[config.mk]
export PLATFORM = asap7
export DESIGN_NAME = follow_seq
export DESIGN_NICKNAME = d
export VERILOG_FILES = /design/src/rtl/follow_seq.sv
export SDC_FILE = /design/constraint.sdc
export NUM_CORES = 1
export LEC_CHECK = 0
export BUFFER_PORTS_ARGS = -buffer_cell BUFx2_ASAP7_75t_R
export CORE_MARGIN = 1.5
export CORE_UTILIZATION = 40
export CORNER = TC
export CTS_CLUSTER_DIAMETER = 25
export DETAILED_ROUTE_END_ITERATION = 16
export GPL_ROUTABILITY_DRIVEN = 1
export PLACE_DENSITY_LB_ADDON = 0.1
export SLEW_MARGIN = 20
export SYNTH_ARGS = -nofsm -noshare
export SYNTH_HDL_FRONTEND = slang
export SYNTH_SLANG_ARGS = --single-unit
[constraint.sdc]
# times in ps, capacitances in fF
create_clock -name clk -period 289 [get_ports clk]
set_input_delay 57.8 -clock clk [delete_from_list [all_inputs] [get_ports clk]]
set_output_delay 57.8 -clock clk [all_outputs]
set_load 1 [all_outputs]
[src/rtl/follow_seq.sv]
// follow_seq: command sequencer for the line-follower steering loop.
// Takes station commands from the UART path and barcode IDs from the reader,
// and enables the PID block (go) until the destination station is read or the
// line has been lost for too long. Sounds the piezo while the line is lost.
//
// Ports:
//   clk           system clock (50 MHz)
//   rst           asynchronous active-high reset
//   cmd[7:0]      command byte: [7:6] opcode (00 stop, 01 go), [5:0] station
//   cmd_rdy       command valid, held until cleared
//   clr_cmd_rdy   clear of cmd_rdy, combinational (high whenever cmd_rdy is high)
//   ID[7:0]       barcode byte: [7:6] must be 00, [5:0] station
//   ID_vld        barcode valid, held until cleared
//   clr_ID_vld    clear of ID_vld, combinational (high whenever ID_vld is high)
//   line_present  line sensor sees the line
//   go            enable to PID / forward speed, decoded from state register
//   buzz, buzz_n  complementary piezo drive, active only when lost
//   dest[5:0]     latched destination station
module follow_seq #(
    parameter bit FAST_SIM = 1'b0
) (
    input  logic       clk,
    input  logic       rst,
    input  logic [7:0] cmd,
    input  logic       cmd_rdy,
    output logic       clr_cmd_rdy,
    input  logic [7:0] ID,
    input  logic       ID_vld,
    output logic       clr_ID_vld,
    input  logic       line_present,
    output logic       go,
    output logic       buzz,
    output logic       buzz_n,
    output logic [5:0] dest
);

    localparam int unsigned TMR_W = 26;
    localparam int unsigned DIV_W = 14;
    localparam int unsigned STN_W = 6;

    // Timeout fires when the lost timer reaches TMAX-1.
    localparam logic [TMR_W-1:0] TMR_LIM = FAST_SIM ? TMR_W'(4095) : {TMR_W{1'b1}};

    localparam logic [1:0] OP_STOP = 2'b00;
    localparam logic [1:0] OP_GO   = 2'b01;

    typedef enum logic [1:0] {
        IDLE   = 2'b00,
        FOLLOW = 2'b01,
        LOST   = 2'b10
    } state_t;

    state_t             state, state_n;
    logic [STN_W-1:0]   dest_n;
    logic [TMR_W-1:0]   timer, timer_n;
    logic [DIV_W-1:0]   div, div_n;

    logic go_cmd_c, stop_cmd_c, id_match_c, timeout_c;

    // Request decode; illegal opcodes (1x) match neither stop nor go.
    assign go_cmd_c   = cmd_rdy && (cmd[7:6] == OP_GO);
    assign stop_cmd_c = cmd_rdy && (cmd[7:6] == OP_STOP);
    assign id_match_c = ID_vld && (ID[7:6] == 2'b00) && (ID[5:0] == dest);
    assign timeout_c  = (state == FOLLOW) && (timer == TMR_LIM);

    // Ready flags are cleared whenever seen, regardless of state.
    assign clr_cmd_rdy = cmd_rdy;
    assign clr_ID_vld  = ID_vld;

    // Next-state, destination, lost timer and buzzer divider.
    always_comb begin
        state_n = state;
        dest_n  = dest;
        timer_n = '0;
        div_n   = '0;
        unique case (state)
            IDLE: begin
                if (go_cmd_c) begin
                    dest_n  = cmd[5:0];
                    state_n = FOLLOW;
                end
            end
            FOLLOW: begin
                if (timeout_c) begin
                    state_n = LOST;
                end else if (stop_cmd_c) begin
                    state_n = IDLE;
                end else if (go_cmd_c) begin
                    // Reload dest; an ID in the same cycle is compared against
                    // the old dest and therefore ignored.
                    dest_n = cmd[5:0];
                end else if (id_match_c) begin
                    state_n = IDLE;
                end else if (!line_present) begin
                    timer_n = timer + TMR_W'(1);
                end
            end
            LOST: begin
                div_n = div + DIV_W'(1);
                if (go_cmd_c) begin
                    dest_n  = cmd[5:0];
                    state_n = FOLLOW;
                end else if (stop_cmd_c) begin
                    state_n = IDLE;
                end
            end
            default: begin
                state_n = IDLE;
            end
        endcase
    end

    // State registers.
    always_ff @(posedge clk or posedge rst) begin
        if (rst) begin
            state <= IDLE;
            dest  <= '0;
            timer <= '0;
            div   <= '0;
        end else begin
            state <= state_n;
            dest  <= dest_n;
            timer <= timer_n;
            div   <= div_n;
        end
    end

    // Outputs decoded from registers only, so reset drops them immediately.
    assign go     = (state == FOLLOW);
    assign buzz   = (state == LOST) &&  div[DIV_W-1];
    assign buzz_n = (state == LOST) && !div[DIV_W-1];

endmodule

==> results of run 1 <==
[worst max-delay path, delay by kind of cell (launching register included)]
kind	cells	cell delay, ps
AND/OR/NAND/NOR	4	179
buffers and inverters	1	24
flip-flops	1	67
AO/OA/AOI/OAI	1	11
[registers in the layout, indices dropped and copies added (netlist names)]
register / flops
timer: 26
div: 14
dest: 6
state: 2
[through the flow]
step	instance area (sq um)	hold slack (ps)	power, mW	utilization [%]	std cells
floorplan	37.3	61.5	0.169	-	269
global placement	44.4	63.5	0.189	51.8	400
detailed placement	44.4	64.4	0.189	51.8	400
CTS	45.8	14.1	0.306	53.4	410
global route	46.3	12.3	0.321	54.0	415
finish	46.3	13.9	0.308	54.0	415
[power groups by stage]
| stage | sequential, mW | combinational, mW | clock [mW] |
|---|---|---|---|
| 3_5_place_dp | 0.133 | 0.0555 | 0 |
| 2_1_floorplan | 0.133 | 0.0363 | 0 |
| 3_3_place_gp | 0.133 | 0.0556 | 0 |
| 5_1_grt | 0.128 | 0.0637 | 0.129 |
| 6_report | 0.128 | 0.0600 | 0.120 |
| 4_1_cts | 0.128 | 0.0557 | 0.122 |
[cell usage in the layout (no fill, tap or decap)]
| cell | Yosys | routed |
|---|---|---|
| DFFASRHQNx1 | 48 | 48 |
| TIEHIx1 | 1 | 48 |
| BUFx3 | 0 | 38 |
| BUFx2 | 4 | 36 |
| AND3x1 | 32 | 32 |
| NAND2x1 | 19 | 19 |
| INVx1 | 18 | 17 |
| XOR2x2 | 14 | 14 |
| OR3x1 | 15 | 14 |
| OAI21x1 | 13 | 13 |
| AND2x2 | 11 | 10 |
| OR4x1 | 8 | 8 |
| OA211x2 | 8 | 8 |
| OR2x2 | 8 | 7 |
| AOI21x1 | 7 | 7 |
| BUFx6f | 2 | 7 |
| OR5x1 | 4 | 4 |
| OR3x2 | 1 | 2 |
| AO21x1 | 2 | 2 |
| BUFx10 | 0 | 2 |
| NOR2x1 | 1 | 1 |
| AND5x1 | 1 | 1 |
| AOI221x1 | 1 | 1 |
| OA31x2 | 1 | 1 |
| OA21x2 | 1 | 1 |
| AND3x4 | 0 | 1 |
| OR2x6 | 0 | 1 |
| AND2x4 | 0 | 1 |
| INVx2 | 0 | 1 |
| BUFx8 | 0 | 1 |
| BUFx4f | 1 | 1 |
[worst min path at each step]
stage                     endpoint  depth (start not counted)  slack [ps]
after global placement     dest[5]                          1          63
after floorplan            dest[0]                          1          62
final                       div[8]                          2          14
after CTS                   div[8]                          2          14
after detailed placement   dest[5]                          1          64
after global routing        div[8]                          2          12
[layer usage]
metal	part of all wire [%]	GRT usage, %
M2	39	11.1
M4	7.0	1.47
M6	0	0
M3	50	10.1
M7	0	0
M5	4.4	1.59
[final cells by class]
class	count	area [sq um]	share of cell area (%)
sequential	48	18.2	39.3
tap	68	1.98	4.28
tie	48	2.10	4.53
clock buffer	8	0.948	2.04
inverter	18	0.802	1.73
timing repair buffer	77	6.72	14.5
multi-input combinational	148	15.6	33.7
[timing repair]
item,4_1_cts,5_1_grt
hold buffers,0,0
setup buffers,2,3
pin swaps,16,15
gates cloned,0,2
setup endpoints to repair,13,24
hold endpoints to repair,0,0
resized for setup,5,6
[cell families (layout without fill, tap and decap cells)]
| kind of cell | after synthesis | count (layout) | synth area share, % |
|---|---|---|---|
| compound gates | 33 | 33 | 11.3 |
| simple gates | 101 | 101 | 26.0 |
| other cells | 1 | 48 | 0.125 |
| buf+inv | 25 | 103 | 4.24 |
| xor+xnor | 14 | 14 | 6.40 |
| flops | 48 | 48 | 51.9 |
==> summary.txt, run 1 <==
Layout
  – Antenna fix cells: 0
  – Area Overhead vs Synth: 32.2%
  – Nets@finish: about 370
  – Filler Cell Count: about 450
  – Share of layout cells above drive strength 1: approximately two fifths

Logic synthesis
  – Share of flip-flops with an asynchronous set or reset: between 90% and 100%
  – Mapped Cells: 222
  – Synth area leaders: DFFASRHQNx1 (52%), AND3x1 (8.0%), XOR2x2 (6.4%)
  – Primary FF master, synth: DFFASRHQNx1
  – FF+latch count, synth: 48
  – Seq/Total Area, Yosys: 51.9%
  – Yosys top cell area share: approximately 52%
  – Netlist Area Pre-Place: 35.1 sq um
  – Syn Area/Cell: 0.158 sq um
  – Count leader, synth: DFFASRHQNx1
  – Synth area leader: DFFASRHQNx1
  – Ys Warns: 1
  – Synth cell types: 25
  – Synth cell count leaders: DFFASRHQNx1 (48), AND3x1 (32), NAND2x1 (19)

Setup path
  – Worst Setup End Kind: flop
  – Slowest CP cell: DFFASRHQNx1
  – RR Startpoint: timer[0]
  – Setup CP Type: reg2reg
  – Setup crit start kind: flop
  – Critical path capture point: timer[25]
  – Worst Reg-to-Reg Cells: 6
  – Crit Path Max Fanout: 7
  – Worst Setup SP: timer[0]
  – Crit-path most repeated cell: OR5x1
  – R2R Setup Slk: -6 ps
  – Critical Path Max Stage Delay: 67 ps
  – Arrival @ worst endpoint: around 340 ps
  – Worst endpoint required time: 332 ps
  – Critical path cell sequence: OR5x1 > OR3x2 > OR5x1 > BUFx3 > OAI21x1 > AND2x2
  – Reg2reg end: timer[25]

Die
  – Std cell rows: 34
  – Starting density of the core: 40.9%
  – Die width: 12.4 um
  – Core ar.: 85.8 sq um
  – Die area: about 150 sq um
  – DIE HEIGHT: 12.4 um
  – IO Pins: 32

Timing
  – Min cycle time layout: 295 ps
  – Slew HR: between 60% and 70%
  – TNS Setup: -37.3 ps
  – Highest Clock Rate: 3.39 GHz
  – Fin crit share: 102%
  – Clock Skew: 6.95 ps
  – Final setup margin: -6.19 ps
  – Final Setup Violations: 10
  – Final max-slew violation count: 0
  – Slew @ Worst Pin: a little under 100 ps
  – Final hold vios: 0
  – RSZ-0062 raised after global routing: yes

Run status
  – Failing checks: negative setup slack
  – Status: finished, violations left

Routing
  – DR pass1 iterations: 2
  – WL per Instance: 1.48 um
  – DR vias: 2453
  – DR iter-0 viols: 33
  – M2 wire length: approximately 240 um
  – ANT nets after route: 0
  – Via density: 5.91
  – Final WL: 616 um
  – WL M3: between 300 and 400 um
  – M4 WL: 43 um
  – Drc violations: 0

Power
  – Clk pwr share: 39.0%
  – Pwr dens: 6640 mW/mm^2
  – Sequential Power Share: 41.5%
  – P_leak: ~37 nW
  – Worst IR drop on VDD: 0.00275 V
  – Switching power: 0.0966 mW
  – Sw frac: 31.4%
  – Combinational fraction of design power: 19.5%
  – Pint: ~0.21 mW

Clock tree
  – H-tree level count: 2
  – Clk Latency, worst-skew pair: 57 ps
  – Clock root buffer master: BUFx2
  – Sink Count: 48
  – TritonCTS clock tree: done
  – CTS max path bufs: 2
  – Worst-path clk slew: 43 ps
  – CTS Buf Count: 5

Placement
  – DPL Wire Length: between 400 and 500 um
  – Pre-CTS setup slack: -4.69 ps
  – PortBufs: 31
  – Routability cong.: between 0.5 and 0.6

Global routing
  – Gr usage total: roughly 5.0%
  – Grt total ovfl: 0
  – Vias in the first global route: 2289
  – Largest net degree at the start of global routing: 28
  – First-pass GRT wire length: 1010 um

Worst hold path
  – Hold WC Path Type: in2async

Flow run
  – Count of max-cap constraint violations: 0
No activity file was read; power rests on OpenSTA's default activity.
==> run 2: changes to the inputs <==
- SETUP_SLACK_MARGIN: unset -> 20.0
==> summary.txt, run 2 (same netlist as run 1, synthesis figures left out) <==
Power
  – Worst IR drop on VDD: 0.00246 V
  – Pwr dens: 6300 mW/mm^2
  – Combinational fraction of design power: 21.7%
  – Total power: 0.297 mW
  – Clk pwr share: 35.6%
  – Sequential Power Share: a little over two fifths
  – Pint: 0.193 mW
  – Sw frac: 35.1%
  – P_leak: between 30 and 40 nW
  – Switching power: 0.104 mW

Timing
  – Slew @ Worst Pin: 117 ps
  – Final max-slew violation count: 0
  – Final Setup Violations: 10
  – Highest Clock Rate: 3.37 GHz
  – Final hold vios: 0
  – TNS Setup: -60.4 ps
  – Clock Skew: around 7.6 ps
  – RSZ-0062 raised after global routing: yes
  – Min cycle time layout: about 300 ps
  – Fin crit share: 103%
  – Slew HR: a little under two thirds
  – Final setup margin: -7.87 ps

Die
  – Core ar.: 85.8 sq um
  – Std cell rows: 34
  – DIE HEIGHT: 12.4 um
  – Die area: 153 sq um
  – Starting density of the core: 40.9%
  – Die width: 12.4 um
  – IO Pins: 32

Placement
  – Pre-CTS setup slack: -7.01 ps
  – Placed Instance Area: 44.3 sq um
  – PortBufs: 31
  – Routability cong.: roughly 0.52
  – DPL Wire Length: 455 um

Run status
  – Failing checks: negative setup slack
  – Status: finished, violations left

Routing
  – M2 wire length: 247 um
  – DR vias: 2505
  – Drc violations: 0
  – ANT nets after route: 0
  – Final WL: 630 um
  – M4 WL: 37 um
  – WL M3: 311 um
  – WL per Instance: between 1 and 1.5 um
  – DR top layer: M5
  – DR pass1 iterations: 4
  – Via density: roughly 5.9
  – DR iter-0 viols: 52

Setup path
  – Top delay family on crit path: simple AND/OR/NAND/NOR gates
  – Critical path cell sequence: OR5x1 > OR3x2 > BUFx4f > OR4x1 > NAND2x1 > AND3x1
  – Worst endpoint required time: 333 ps
  – Crit Path Max Fanout: 6
  – RR Startpoint: timer[4]
  – Worst Setup SP: timer[4]
  – Setup crit start kind: flop
  – Worst Setup End Kind: flop
  – Critical Path Max Stage Delay: 68 ps
  – Buffers and inverters on the worst path: 1
  – Setup CP Type: reg2reg
  – Arrival @ worst endpoint: 341 ps
  – Slowest CP cell: DFFASRHQNx1

Clock tree
  – Worst-path clk slew: about 46 ps
  – Clk Latency, worst-skew pair: 60 ps
  – CTS max path bufs: 2
  – Clock root buffer master: BUFx2
  – Sink Count: 48
  – H-tree level count: 2
  – TritonCTS clock tree: done
  – Hold bufs inserted after CTS: 0
  – CTS Buf Count: 5

Flow run
  – Count of max-cap constraint violations: 0

Global routing
  – Largest net degree at the start of global routing: 28
  – Grt total ovfl: 0
  – Gr usage total: 5.13%
  – Vias in the first global route: approximately 2400
  – First-pass GRT wire length: 1040 um

Layout
  – Final Util: 55.0%
  – Fin area: 47.2 sq um
  – Top reg by flops: timer
  – Leading registers by flop count: timer (26), div (14), dest (6)
  – Most frequent cells in the layout: DFFASRHQNx1 (48), TIEHIx1 (48), BUFx3 (48)
  – Max FFs per register: 26
  – Share of layout cells above drive strength 1: 39.6%
  – Antenna fix cells: 0
  – Area Overhead vs Synth: 34.5%
  – Nets@finish: 376

Worst hold path
  – Hold WC Path Type: in2async
-- run 2: changes by cell type in the layout (fill, tap and decap cells not counted), moves of 2 or more --
cell / delta
BUFx2: -2
AND2x2: -2
BUFx3: +10
AND2x4: +2
-- run 2: final timing paths --
kind                       slack, ps  depth (start not counted)         to
setup / recovery                  -8                          6  timer[15]
hold / removal                    17                          2     div[6]
setup reg to reg                  -8                          6  timer[15]
hold reg to reg                   61                          1    dest[5]
max in group asynchronous        191                          3    dest[3]
min in group clk                  26                          3   state[1]
-- run 2: power groups by stage --
| stage | logic (mW) | registers, mW | clock network, mW |
|---|---|---|---|
| 3_3_place_gp | 0.0554 | 0.133 | 0 |
| 3_5_place_dp | 0.0555 | 0.133 | 0 |
| 6_report | 0.0646 | 0.127 | 0.106 |
| 2_1_floorplan | 0.0363 | 0.133 | 0 |
| 4_1_cts | 0.0618 | 0.127 | 0.108 |
| 5_1_grt | 0.0685 | 0.127 | 0.114 |
-- run 2: stage by stage --
stage / hold WS (ps) / cells
after floorplan: 61.5 / 269
after global placement: 63.8 / 399
after detailed placement: 63.9 / 399
after CTS: 15.7 / 419
after global routing: 15.2 / 424
final: 16.6 / 424
-- run 2: timing repair --
action,in CTS,in global routing
cloned,1,1
setup endpoints to repair,37,37
pin swaps,21,6
hold endpoints to repair,0,0
setup buffers,11,4
resized for setup,2,12
-- run 2: cell type report --
| cell class | instances | area [sq um] |
|---|---|---|
| inverter | 18 | 0.816 |
| sequential | 48 | 18.2 |
| tap | 68 | 1.98 |
| timing repair buffer | 85 | 7.57 |
| clock inverter | 2 | 0.219 |
| fill | 501 | 38.6 |
| clock buffer | 6 | 0.569 |
| multi-input combinational | 149 | 15.7 |
| tie | 48 | 2.10 |
-- run 2: routing by layer --
| metal | GRT usage (%) | vias up |
|---|---|---|
| M6 | 0 | 0 |
| M7 | 0 | - |
| M4 | 1.55 | 25 |
| M5 | 1.97 | 0 |
| M1 | - | 983 |
| M3 | 10.5 | 78 |
| M2 | 11.1 | 1419 |
-- run 2: worst reg2reg max path, stage by stage, from the launching register on --
cell and delay, ps:
DFFASRHQNx1 68, OR5x1 58, OR3x2 48, BUFx4f 27, OR4x1 44, NAND2x1 13, AND3x1 25
